`config.mk`:
```
export PLATFORM = asap7
export DESIGN_NAME = mux_nx1_tdm
export DESIGN_NICKNAME = d
export VERILOG_FILES = /design/src/rtl/mux_pkg.sv /design/src/rtl/mux_lane_hold.sv /design/src/rtl/mux_nx1_tdm.sv
export SDC_FILE = /design/constraint.sdc
export NUM_CORES = 1
export LEC_CHECK = 0
export BUFFER_PORTS_ARGS = -buffer_cell BUFx3_ASAP7_75t_R
export CORE_AREA = 1 1 11 11.2
export CORNER = BC
export DETAILED_ROUTE_END_ITERATION = 6
export DIE_AREA = 0 0 12 12.2
export PLACE_DENSITY = 0.57
export SLEW_MARGIN = 20
export SYNTH_ARGS = -nofsm -noshare
export SYNTH_HDL_FRONTEND = slang
export SYNTH_SLANG_ARGS = --single-unit
```
`constraint.sdc`:
```
# times in ps, capacitances in fF
create_clock -name clk -period 220 [get_ports clk]
set_input_delay 11 -clock clk [delete_from_list [all_inputs] [get_ports clk]]
set_output_delay 11 -clock clk [all_outputs]
set_load 10 [all_outputs]
```
`src/rtl/mux_pkg.sv`:
```
// rtl/mux_pkg.sv - shared constants and index helpers for the lane-combining mux family.
package mux_pkg;

    localparam int MODE_TDM  = 0;
    localparam int MODE_SKIP = 1;

    localparam int DEFAULT_WIDTH = 8;
    localparam int DEFAULT_N     = 4;

    // A selector always needs at least one bit, even for a degenerate lane count.
    function automatic int idx_width(input int n);
        return (n > 1) ? $clog2(n) : 1;
    endfunction

endpackage

```
`src/rtl/mux_lane_hold.sv`:
```
// rtl/mux_lane_hold.sv - one-deep hold buffer for a single input lane with sticky overrun flag.
module mux_lane_hold #(
    parameter int WIDTH = 8
) (
    input  logic             clk,
    input  logic             reset,
    input  logic [WIDTH-1:0] i_data,
    input  logic             i_valid,
    input  logic             i_drain,
    output logic [WIDTH-1:0] o_hold,
    output logic             o_occ,
    output logic             o_overflow
);

    logic [WIDTH-1:0] r_hold;
    logic             r_occ;
    logic             r_overflow;
    logic             w_load;
    logic             w_overrun;

    // A drain frees the slot on the same edge, so a back-to-back word is accepted.
    assign w_load    = i_valid && (!r_occ || i_drain);
    assign w_overrun = i_valid && r_occ && !i_drain;

    always_ff @(posedge clk) begin
        if (reset) begin
            r_hold     <= '0;
            r_occ      <= 1'b0;
            r_overflow <= 1'b0;
        end else begin
            if (w_load) begin
                r_hold <= i_data;
                r_occ  <= 1'b1;
            end else if (i_drain) begin
                r_occ  <= 1'b0;
            end
            if (w_overrun) begin
                r_overflow <= 1'b1;
            end
        end
    end

    assign o_hold     = r_hold;
    assign o_occ      = r_occ;
    assign o_overflow = r_overflow;

endmodule

```
`src/rtl/mux_nx1_tdm.sv`:
```
// rtl/mux_nx1_tdm.sv - N:1 TDM / work-conserving lane mux; MUXTDM_LANE_ID_EN adds the lane_id output.
module mux_nx1_tdm
    import mux_pkg::*;
#(
    parameter int WIDTH = DEFAULT_WIDTH,
    parameter int N     = DEFAULT_N,
    parameter int SKIP  = MODE_TDM
) (
    input  logic                 clk,
    input  logic                 reset,
    input  logic [N*WIDTH-1:0]   Entrada,
    input  logic [N-1:0]         validEntrada,
    output logic [WIDTH-1:0]     Salida,
    output logic                 validsalida,
    output logic [N-1:0]         overflow
`ifdef MUXTDM_LANE_ID_EN
    ,
    output logic [idx_width(N)-1:0] lane_id
`endif
);

    localparam int SW = idx_width(N);

    logic [SW-1:0]    r_slot;
    logic [SW-1:0]    w_slot_nxt;
    logic [SW-1:0]    w_grant;
    logic             w_grant_vld;
    logic [N-1:0]     w_occ;
    logic [N-1:0]     w_drain;
    logic [WIDTH-1:0] w_hold [N];
    logic [WIDTH-1:0] r_salida;
    logic             r_valid;

    function automatic logic [SW-1:0] wrap_add(input logic [SW-1:0] base, input int off);
        int s;
        s = int'(base) + off;
        if (s >= N) begin
            s = s - N;
        end
        return SW'(s);
    endfunction

    for (genvar gi = 0; gi < N; gi++) begin : g_lane
        mux_lane_hold #(
            .WIDTH(WIDTH)
        ) u_hold (
            .clk       (clk),
            .reset     (reset),
            .i_data    (Entrada[gi*WIDTH +: WIDTH]),
            .i_valid   (validEntrada[gi]),
            .i_drain   (w_drain[gi]),
            .o_hold    (w_hold[gi]),
            .o_occ     (w_occ[gi]),
            .o_overflow(overflow[gi])
        );
    end

    always_comb begin
        w_grant     = r_slot;
        w_grant_vld = 1'b0;
        w_slot_nxt  = r_slot;
        if (SKIP == MODE_SKIP) begin
            // Scan from the far end back so the nearest occupied lane wins last.
            for (int k = N - 1; k >= 0; k--) begin
                if (w_occ[wrap_add(r_slot, k)]) begin
                    w_grant     = wrap_add(r_slot, k);
                    w_grant_vld = 1'b1;
                end
            end
            if (w_grant_vld) begin
                w_slot_nxt = wrap_add(w_grant, 1);
            end
        end else begin
            w_grant_vld = w_occ[r_slot];
            w_slot_nxt  = wrap_add(r_slot, 1);
        end
    end

    always_comb begin
        w_drain = '0;
        if (w_grant_vld) begin
            w_drain[w_grant] = 1'b1;
        end
    end

    always_ff @(posedge clk) begin
        if (reset) begin
            r_slot   <= '0;
            r_salida <= '0;
            r_valid  <= 1'b0;
        end else begin
            r_slot  <= w_slot_nxt;
            r_valid <= w_grant_vld;
            if (w_grant_vld) begin
                r_salida <= w_hold[w_grant];
            end
        end
    end

    assign Salida      = r_salida;
    assign validsalida = r_valid;

`ifdef MUXTDM_LANE_ID_EN
    logic [SW-1:0] r_lane_id;

    always_ff @(posedge clk) begin
        if (reset) begin
            r_lane_id <= '0;
        end else if (w_grant_vld) begin
            r_lane_id <= w_grant;
        end
    end

    assign lane_id = r_lane_id;
`endif

endmodule

```
==> results of run 1 <==
==> per-stage QoR <==
step	utilization	setup WS [ps]	area (um2)	hold WS [ps]
floorplan	-	45.1	33.9	16.6
global placement	0.393	30.0	39.0	24.3
detailed placement	0.393	27.7	39.0	24.3
CTS	0.454	25.4	45.1	1.07
global route	0.454	17.2	45.1	0.191
finish	0.454	23.2	45.1	3.12
==> what timing repair did <==
item                                    4_1_cts  5_1_grt
hold endpoints to repair                     41        0
endpoints found under the setup margin        0        0
gates resized for setup                       0        0
hold buffers                                 74        0
==> worst min-delay path by stage <==
stage	from	to	slack, ps	depth (start not counted)
after floorplan	validEntrada[3]	g_lane[3].u_hold.o_occ	17	1
after global placement	reset	g_lane[1].u_hold.o_occ	24	2
after detailed placement	reset	g_lane[1].u_hold.o_occ	24	2
after CTS	reset	g_lane[2].u_hold.o_occ	1	4
after global routing	reset	g_lane[2].u_hold.o_occ	0.2	4
final	reset	g_lane[2].u_hold.o_occ	3	4
==> synth_stat cells <==
cell,count
OA211x2,50
AOI21x1,5
BUFx4f,1
BUFx2,17
NAND2x2,1
OR3x1,8
AND2x2,6
INVx1,47
DFFHQNx1,51
BUFx3,2
NOR2x1,11
XOR2x2,1
BUFx6f,2
NOR2x2,1
OAI21x1,1
INVx3,1
NAND2x1,22
AO21x1,41
OA21x2,4
==> layout make-up <==
| class | count | area (um2) |
|---|---|---|
| clock inverters | 1 | 0.102 |
| flip-flops and latches | 51 | 14.9 |
| multi-input cells | 151 | 15.1 |
| well taps | 74 | 2.16 |
| repair buffers | 128 | 10.2 |
| clock buffers | 7 | 0.554 |
| inverters | 48 | 2.13 |
| fillers | 531 | 54.2 |
==> power by group <==
| group | total [mW] | internal (mW) | switching, mW |
|---|---|---|---|
| combinational | 0.265 | 0.137 | 0.128 |
| clock | 0.168 | 0.0521 | 0.116 |
| sequential | 0.411 | 0.391 | 0.0200 |
==> worst max-delay path, delay by kind of cell (launching register included) <==
| kind | cells | cell delay, ps |
|---|---|---|
| compound gates | 2 | 66 |
| buf+inv | 1 | 17 |
| flops | 1 | 68 |
| simple gates | 1 | 34 |
==> registers in the layout, summed over array words and instances, names as in the netlist <==
signal / cells
g_lane.u_hold.o_hold: 32
Salida: 8
g_lane.u_hold.o_occ: 4
g_lane.u_hold.o_overflow: 4
r_slot: 2
validsalida: 1
==> routing by layer <==
layer,global-route usage,vias up,wire [um]
M1,-,1130,-
M2,0.136,1374,296
M3,0.110,106,316
M4,0.0214,32,42
M5,0.0245,0,35
M6,0,0,0
M7,0,-,0
==> cells by family after synthesis <==
group,Yosys count
AND/OR/NAND/NOR,49
buffers and inverters,70
flip-flops,51
XOR/XNOR,1
AO/OA/AOI/OAI,101
==> flow_summary_export.csv, run 1 <==
group,metric,value,unit
logic_synthesis,synth_comb_area_leader,"compound AO/OA/AOI/OAI gates",
logic_synthesis,synthDistinctLibCells,19,
floorplan,fp-row-count,37,
routing,viasPerCell,5.74,
floorplan,boundaryPins,51,
logic_synthesis,synth_area_per_cell,0.125,um2
grt,grt_util_all_layers,0.0593,
clock_tree,cts.clk_slew.worst_paths,37,ps
sta,rsz0062_at_grt,"false",
logic_synthesis,synthCells,272,
floorplan,fp.coreArea,99.3,um2
worst_setup_path,r2r_end,"g_lane[2].u_hold.o_hold[0]",
worst_setup_path,cpPeakStageDelay,68,ps
placement,dp.cells,378,
worst_setup_path,crit_path_cell_trace,"INVx3, AO21x1, NAND2x1, OA211x2",
worst_setup_path,critical_path_class,"reg2reg",
logic_synthesis,synthSimpleGateAreaFrac,0.130,
logic_synthesis,yosysTopAreaCell,"DFFHQNx1",
worst_setup_path,path_max_fanout,11,
logic_synthesis,ys_seq_area_frac,0.439,
routing,initialDrtViolationCount,65,
power,power_density,18700,mW/mm2
power,leakagePower,26.6,nW
clock_tree,root_buffer,"BUFx2",
floorplan,die_w,12,um
cells_and_area,instances_no_fill,460,
clock_tree,cts_max_level,2,
worst_setup_path,worstSetupEndpoint,"g_lane[2].u_hold.o_hold[0]",
sta,max_freq,5080,MHz
clock_tree,cts.sink_count,51,
logic_synthesis,syn-num-nets,310,
power,p_total,844,uW
sta,slew_viol_final,0,
clock_tree,clockBufferDepth,2,
logic_synthesis,synth_top_area_frac,0.439,
placement,gp_congestion,0.565,
cells_and_area,diodes,0,
sta,fin_crit_sh,0.895,
routing,drt_pass1_iterations,4,
cells_and_area,final_cell_mix,"BUFx2 (80), BUFx3 (53), DFFHQNx1 (51), OA211x2 (50), INVx1 (47)",
worst_setup_path,end_kind,"flip-flop",
logic_synthesis,synth_compound_area_frac,0.310,
worst_hold_path,hold_class,"in2reg",
logic_synthesis,ys_top_cells_by_area,"DFFHQNx1 (44%), OA211x2 (17%), AO21x1 (11%)",
grt,grt_overflow_total,0,
logic_synthesis,ys_ff_latch,51,
worst_setup_path,worstSetupStartpointType,"flip-flop",
routing,route.detailed.drc,0,
sta,finalClockSkew,5.67,ps
logic_synthesis,synth_area,33.9,um2
clock_tree,cts_buffers,5,
floorplan,start_util,0.342,
sta,layout_min_cycle_time,197,ps
routing,drt-total-wl,690,um
worst_setup_path,slowest_stage,"DFFHQNx1",
worst_setup_path,crit_arrival,231,ps
cells_and_area,drive_gt1_frac,0.518,
grt,grt_pass1_vias,2572,
logic_synthesis,synthAdderAreaFrac,0,
worst_setup_path,cp-startpoint,"r_slot[1]",
logic_synthesis,yosys_warnings,1,
grt,grt_max_degree,47,
floorplan,die-area,146,um2
grt,grt_pass1_wl,1150,um
sta,hold_violations,0,
placement,hpwl,477,um
worst_setup_path,r2r_setup_slack,23,ps
run,drv_cap,0,
logic_synthesis,synth-xor-area-share,0.00473,
sta,tightest_slew,95.2,ps
cells_and_area,syn_to_final_growth,32.9,%
routing,detail-route-antenna-nets,0,
worst_setup_path,timing.rr.start,"r_slot[1]",
status,status,"completed",
worst_setup_path,cp.required,254,ps
sta,setup-violations-final,0,
routing,num_vias,2642,
clock_tree,cts_tree,"done",
power,peakVddDrop,0.00505,V
sta,relSlewSlack,0.703,
sta,finalSetupTns,0,ps
clock_tree,cts_setup_buffers,0,
worst_setup_path,ff2ff_path_depth,4,
clock_tree,insertion_delay,43,ps
cells_and_area,layout_commonest_cell,"BUFx2",
floorplan,die_h,12.2,um
cells_and_area,nNetsFinal,423,
routing,wl_per_cell,1.50,um
placement,io_buffers,50,
(Power assumes the default switching activity.)
==> run 2, diff against run 1 <==
--- a/config.mk
+++ b/config.mk
@@ -6,10 +6,10 @@
 export NUM_CORES = 1
 export LEC_CHECK = 0
 export BUFFER_PORTS_ARGS = -buffer_cell BUFx3_ASAP7_75t_R
-export CORE_AREA = 1 1 11 11.2
+export CORE_AREA = 3 3 13 13.2
 export CORNER = BC
 export DETAILED_ROUTE_END_ITERATION = 6
-export DIE_AREA = 0 0 12 12.2
+export DIE_AREA = 0 0 16 16.2
 export PLACE_DENSITY = 0.57
 export SLEW_MARGIN = 20
 export SYNTH_ARGS = -nofsm -noshare
==> constraint.sdc (replaced) <==
# times in ps, capacitances in fF
create_clock -name clk -period 248 [get_ports clk]
set_input_delay 12.4 -clock clk [delete_from_list [all_inputs] [get_ports clk]]
set_output_delay 12.4 -clock clk [all_outputs]
set_load 10 [all_outputs]
==> flow_summary_export.csv, run 2 (same netlist as run 1, synthesis figures left out) <==
group,metric,value,unit
grt,grt_pass1_wl,1210,um
floorplan,start_util,0.351,
clock_tree,cts.sink_count,51,
worst_setup_path,r2r_end,"Salida[1]",
clock_tree,cts_max_level,2,
power,peakVddDrop,0.00576,V
power,clockPowerShare,0.217,
clock_tree,root_buffer,"BUFx2",
worst_setup_path,timing.rr.start,"r_slot[0]",
worst_setup_path,crit_arrival,231,ps
worst_setup_path,end_kind,"flip-flop",
routing,wl_per_cell,1.71,um
cells_and_area,seq_area,14.9,um2
power,p_int,529,uW
worst_setup_path,worstSetupStartpointType,"flip-flop",
cells_and_area,nNetsFinal,422,
floorplan,die-area,259,um2
cells_and_area,layout_commonest_cell,"BUFx2",
worst_setup_path,r2r_setup_slack,51,ps
sta,max_freq,5080,MHz
floorplan,fp-row-count,36,
placement,io_buffers,50,
worst_hold_path,hold_class,"in2reg",
worst_hold_path,min_from,"reset",
routing,viasPerCell,5.65,
routing,detail-route-antenna-nets,0,
clock_tree,cts_buffers,5,
sta,setup-violations-final,0,
routing,num_vias,2583,
routing,initialDrtViolationCount,74,
sta,tightest_slew,100,ps
run,drv_cap,0,
worst_setup_path,ff2ff_path_depth,5,
sta,slew_viol_final,0,
power,seqPwrFrac,0.475,
power,p_comb_frac,0.308,
grt,grt_pass1_vias,2519,
grt,grt_util_all_layers,0.0358,
sta,layout_min_cycle_time,197,ps
power,leakagePower,26.7,nW
cells_and_area,drive_gt1_frac,0.517,
worst_setup_path,path_max_fanout,27,
clock_tree,cts_tree,"done",
clock_tree,insertion_delay,43,ps
clock_tree,cts.clk_slew.worst_paths,36,ps
routing,drt_pass1_iterations,3,
sta,finalClockSkew,4.43,ps
floorplan,die_w,16,um
cells_and_area,largest_reg_flops,32,
power,p_total,766,uW
worst_hold_path,min_to,"g_lane[1].u_hold.o_occ",
floorplan,die_h,16.2,um
worst_setup_path,critical_path_class,"reg2reg",
routing,drt-total-wl,780,um
grt,grt_max_degree,47,
power,p_sw_frac,0.309,
worst_hold_path,worst_hold_path.num_cells,4,
placement,hpwl,579,um
status,status,"completed",
sta,hold_violations,0,
worst_setup_path,cp-startpoint,"r_slot[0]",
floorplan,fp.coreArea,96.6,um2
cells_and_area,diodes,0,
clock_tree,cts_setup_buffers,0,
worst_setup_path,cp.required,282,ps
sta,fin_crit_sh,0.794,
cells_and_area,multiInputGateArea,15.1,um2
cells_and_area,syn_to_final_growth,32.7,%
grt,grt_overflow_total,0,
floorplan,boundaryPins,51,
placement,gp_congestion,0.537,
power,power.switching,237,uW
power,power_density,17000,mW/mm2
placement,postPlaceCellArea,38.9,um2
cells_and_area,finalInstanceArea,45.0,um2
cells_and_area,fill_cells,523,
routing,route.detailed.drc,0,
sta,relSlewSlack,0.687,
cells_and_area,final_cell_mix,"BUFx2 (78), BUFx3 (54), DFFHQNx1 (51), OA211x2 (50), INVx1 (47)",
sta,finalSetupTns,0,ps
clock_tree,clockBufferDepth,2,
sta,rsz0062_at_grt,"false",
==> run 2: changes by cell type in the layout (fill, tap and decap cells not counted) <==
cell    previous run  this run
BUFx3             53        54
BUFx4f             1         0
BUFx2             80        78
BUFx6f             1         0
INVx3              1         2
BUFx12             0         1
==> run 2: layout make-up <==
class / instances / area share
flip-flops and latches: 51 / 0.330
clock inverters: 2 / 0.00389
repair buffers: 127 / 0.223
well taps: 72 / 0.0466
clock buffers: 6 / 0.0133
multi-input cells: 151 / 0.335
inverters: 48 / 0.0473
==> run 2: worst max path at each step <==
stage | to | slack (ps) | depth (start not counted)
detailed placement | Salida[3] | 55 | 5
finish | Salida[1] | 51 | 5
global route | Salida[3] | 45 | 4
floorplan | Salida[0] | 73 | 5
CTS | Salida[3] | 53 | 5
global placement | Salida[1] | 58 | 5
==> run 2: timing repair <==
| item | in CTS | in global routing |
|---|---|---|
| hold endpoints to repair | 41 | 0 |
| hold buffers | 73 | 0 |
| gates resized for setup | 0 | 0 |
==> run 2: power by group through the flow <==
stage               Clock, mW  Combinational [mW]  Sequential [mW]
detailed placement          0               0.211            0.375
global placement            0               0.211            0.375
CTS                     0.169               0.237            0.364
finish                  0.167               0.236            0.364
global route            0.177               0.247            0.366
floorplan                   0               0.173            0.373
==> run 2: through the flow <==
stage | setup slack, ps | util | hold WS, ps | cells
2_1_floorplan | 73.1 | - | 18.0 | 272
3_3_place_gp | 58.4 | 0.403 | 26.1 | 376
3_5_place_dp | 55.5 | 0.403 | 25.7 | 376
4_1_cts | 53.2 | 0.466 | 1.62 | 457
5_1_grt | 45.3 | 0.466 | 0.966 | 457
6_report | 51.1 | 0.466 | 2.68 | 457
==> run 2: routing by layer <==
metal	wire (um)	track usage
M7	0	0
M6	0	0
M5	78	0.0254
M4	69	0.0175
M3	320	0.0612
M2	310	0.0732
==> run 2: critical path: stages (launching register included) <==
cell and delay (ps):
DFFHQNx1 47, BUFx3 35, NAND2x1 9, OA211x2 36, NOR2x1 28, OA211x2 28
==> run 3, diff against run 2 <==
--- a/config.mk
+++ b/config.mk
@@ -5,11 +5,12 @@
 export SDC_FILE = /design/constraint.sdc
 export NUM_CORES = 1
 export LEC_CHECK = 0
+export ABC_AREA = 1
 export BUFFER_PORTS_ARGS = -buffer_cell BUFx3_ASAP7_75t_R
-export CORE_AREA = 3 3 13 13.2
+export CORE_AREA = 3 3 13.6 13.8
 export CORNER = BC
 export DETAILED_ROUTE_END_ITERATION = 6
-export DIE_AREA = 0 0 16 16.2
+export DIE_AREA = 0 0 16.6 16.8
 export PLACE_DENSITY = 0.57
 export SLEW_MARGIN = 20
 export SYNTH_ARGS = -nofsm -noshare
==> constraint.sdc (replaced) <==
# times in ps, capacitances in fF
create_clock -name clk -period 190 [get_ports clk]
set_input_delay 9.5 -clock clk [delete_from_list [all_inputs] [get_ports clk]]
set_output_delay 9.5 -clock clk [all_outputs]
set_load 10 [all_outputs]
==> flow_summary_export.csv, run 3 <==
group,metric,value,unit
power,power.switching,353,uW
worst_setup_path,end_kind,"flip-flop",
cells_and_area,nNetsFinal,484,
power,leakagePower,30.7,nW
cells_and_area,layout_commonest_cell,"BUFx2",
cells_and_area,fin_util,0.482,
worst_setup_path,worstSetupStartpointType,"flip-flop",
floorplan,die_w,16.6,um
worst_setup_path,crit_path_cell_trace,"BUFx6f, NAND2x2, NAND2x2, NAND2x2, OAI21x1, BUFx2, AOI21x1, BUFx2",
placement,gp_congestion,0.514,
logic_synthesis,async_flop_share,0,
power,peakVddDrop,0.00705,V
cells_and_area,finalInstanceArea,53.5,um2
status,status,"completed",
logic_synthesis,yosys-top-cells-count,"NOR2x1 (54), DFFHQNx1 (51), OAI21x1 (50), AOI21x1 (24), INVx1 (22)",
floorplan,start_util,0.344,
sta,finalSetupTns,0,ps
sta,slew_viol_final,0,
worst_hold_path,hold_class,"in2reg",
cells_and_area,syn_to_final_growth,40.2,%
cells_and_area,diodes,0,
sta,tightest_slew,67.8,ps
sta,rsz0062_at_grt,"false",
clock_tree,cts_tree,"done",
placement,postPlaceCellArea,43.7,um2
placement,io_buffers,50,
floorplan,boundaryPins,51,
clock_tree,root_buffer,"BUFx2",
worst_setup_path,critical_path_buf_inv_count,3,
sta,fin_crit_sh,0.974,
power,clockPowerShare,0.244,
placement,hpwl,614,um
power,p_sw_frac,0.329,
worst_setup_path,crit_arrival,221,ps
worst_setup_path,cp-startpoint,"r_slot[1]",
grt,grt_pass1_wl,1300,um
grt,grt_pass1_vias,2707,
floorplan,die-area,279,um2
logic_synthesis,synth_area,38.2,um2
routing,viasPerCell,5.27,
logic_synthesis,ys_top_cells_by_area,"DFFHQNx1 (39%), OAI21x1 (15%), NOR2x1 (12%)",
routing,drt_pass1_iterations,3,
routing,detail-route-antenna-nets,0,
clock_tree,cts.clk_slew.worst_paths,35,ps
routing,initialDrtViolationCount,30,
routing,num_vias,2767,
routing,drt-total-wl,813,um
cells_and_area,final_cell_mix,"BUFx2 (113), BUFx3 (63), NOR2x1 (54), DFFHQNx1 (50), OAI21x1 (50)",
logic_synthesis,yosysTopAreaCell,"DFFHQNx1",
routing,wl_per_cell,1.55,um
logic_synthesis,ys.flop_type,"DFFHQNx1",
sta,hold_violations,0,
logic_synthesis,synth_most_common_cell,"NOR2x1",
grt,grt_max_degree,26,
placement,dp.cells,400,
logic_synthesis,synthDistinctLibCells,19,
sta,max_freq,5400,MHz
power,p_comb_frac,0.315,
clock_tree,clockBufferDepth,2,
worst_setup_path,cpPeakStageDelay,50,ps
logic_synthesis,syn-num-nets,321,
floorplan,die_h,16.8,um
worst_setup_path,cp.required,226,ps
power,seqPwrFrac,0.441,
worst_setup_path,timing.rr.start,"r_slot[1]",
floorplan,fp.coreArea,111,um2
sta,finalClockSkew,4.89,ps
worst_hold_path,min_from,"Entrada[9]",
logic_synthesis,ys_seq_area_frac,0.390,
worst_setup_path,slowest_stage,"DFFHQNx1",
logic_synthesis,synth_area_per_cell,0.135,um2
floorplan,fp-row-count,39,
worst_setup_path,crit_top_cell,"NAND2x2",
sta,layout_min_cycle_time,185,ps
clock_tree,cts.sink_count,51,
logic_synthesis,ys_ff_latch,51,
clock_tree,cts_buffers,5,
worst_setup_path,path_max_fanout,12,
power,power_density,20100,mW/mm2
logic_synthesis,synth_top_area_frac,0.390,
grt,grt_overflow_total,0,
clock_tree,insertion_delay,44,ps
cells_and_area,drive_gt1_frac,0.494,
routing,route.detailed.drc,0,
sta,relSlewSlack,0.788,
run,drv_cap,0,
grt,grt_util_all_layers,0.0359,
worst_setup_path,crit_family,"buffers and inverters",
logic_synthesis,synthCells,283,
clock_tree,cts_max_level,2,
cells_and_area,largest_reg_flops,32,
logic_synthesis,yosys_warnings,1,
sta,setup-violations-final,0,
worst_setup_path,critical_path_class,"reg2reg",
power,p_int,720,uW
cells_and_area,instances_no_fill,525,
==> run 3: changes by cell type in the layout (fill, tap and decap cells not counted), moves of 15 or more <==
cell,before,now
NOR2x1,11,54
OA211x2,50,0
AO21x1,41,13
AOI21x1,5,24
NOR2x2,1,16
INVx1,47,21
BUFx2,78,113
OAI21x1,1,50
==> run 3: worst paths after layout <==
path                                      to  slack (ps)  depth (start not counted)
hold reg to reg   g_lane[1].u_hold.o_hold[2]          38                          1
setup reg to reg  g_lane[1].u_hold.o_hold[0]           5                          8
hold / removal    g_lane[1].u_hold.o_hold[1]           2                          5
setup / recovery  g_lane[1].u_hold.o_hold[0]           5                          8
==> run 3: logic make-up after synthesis <==
logic type / count (synthesis) / synth area share
compound gates: 91 / 0.267
flops: 51 / 0.390
buf+inv: 45 / 0.0883
simple gates: 96 / 0.255
==> run 3: area by class of cell <==
cell class / instances / area, um2
inverters: 24 / 1.12
fillers: 604 / 57.4
repair buffers: 177 / 14.3
flip-flops and latches: 51 / 14.9
multi-input cells: 187 / 19.9
clock inverters: 1 / 0.102
clock buffers: 7 / 0.919
well taps: 78 / 2.27
==> run 3: what timing repair did <==
item	4_1_cts	5_1_grt
gates resized for setup	0	1
hold buffers	101	7
endpoints found under the setup margin	0	20
setup buffers	0	9
endpoints found under the hold margin	42	14
==> run 3: per-layer routing <==
metal,vias up,global-route usage,share of wire,wire (um)
M6,0,0,0,0
M7,-,0,0,0
M4,36,0.0173,0.087,71
M2,1429,0.0715,0.38,309
M3,80,0.0680,0.46,373
M1,1222,-,-,-
M5,0,0.0189,0.073,59
==> run 3: through the flow <==
stage,hold WS (ps),power [mW],setup slack [ps]
after floorplan,12.1,0.714,22.1
after global placement,24.5,0.766,11.8
after detailed placement,24.8,0.767,10.0
after CTS,-21.2,1.07,5.55
after global routing,0.0159,1.11,0.0594
final,2.36,1.07,4.90
==> run 3: worst reg2reg max path, stage by stage (launching register included) <==
cell      delay, ps
DFFHQNx1         50
BUFx6f           24
NAND2x2          15
NAND2x2           9
NAND2x2          24
OAI21x1          15
BUFx2            17
AOI21x1           9
BUFx2            15
==> run 3: power groups by stage <==
stage	Clock (mW)	Sequential, mW	Combinational (mW)
finish	0.261	0.473	0.339
global placement	0	0.488	0.278
CTS	0.269	0.473	0.329
floorplan	0	0.485	0.229
global route	0.278	0.476	0.356
detailed placement	0	0.488	0.279
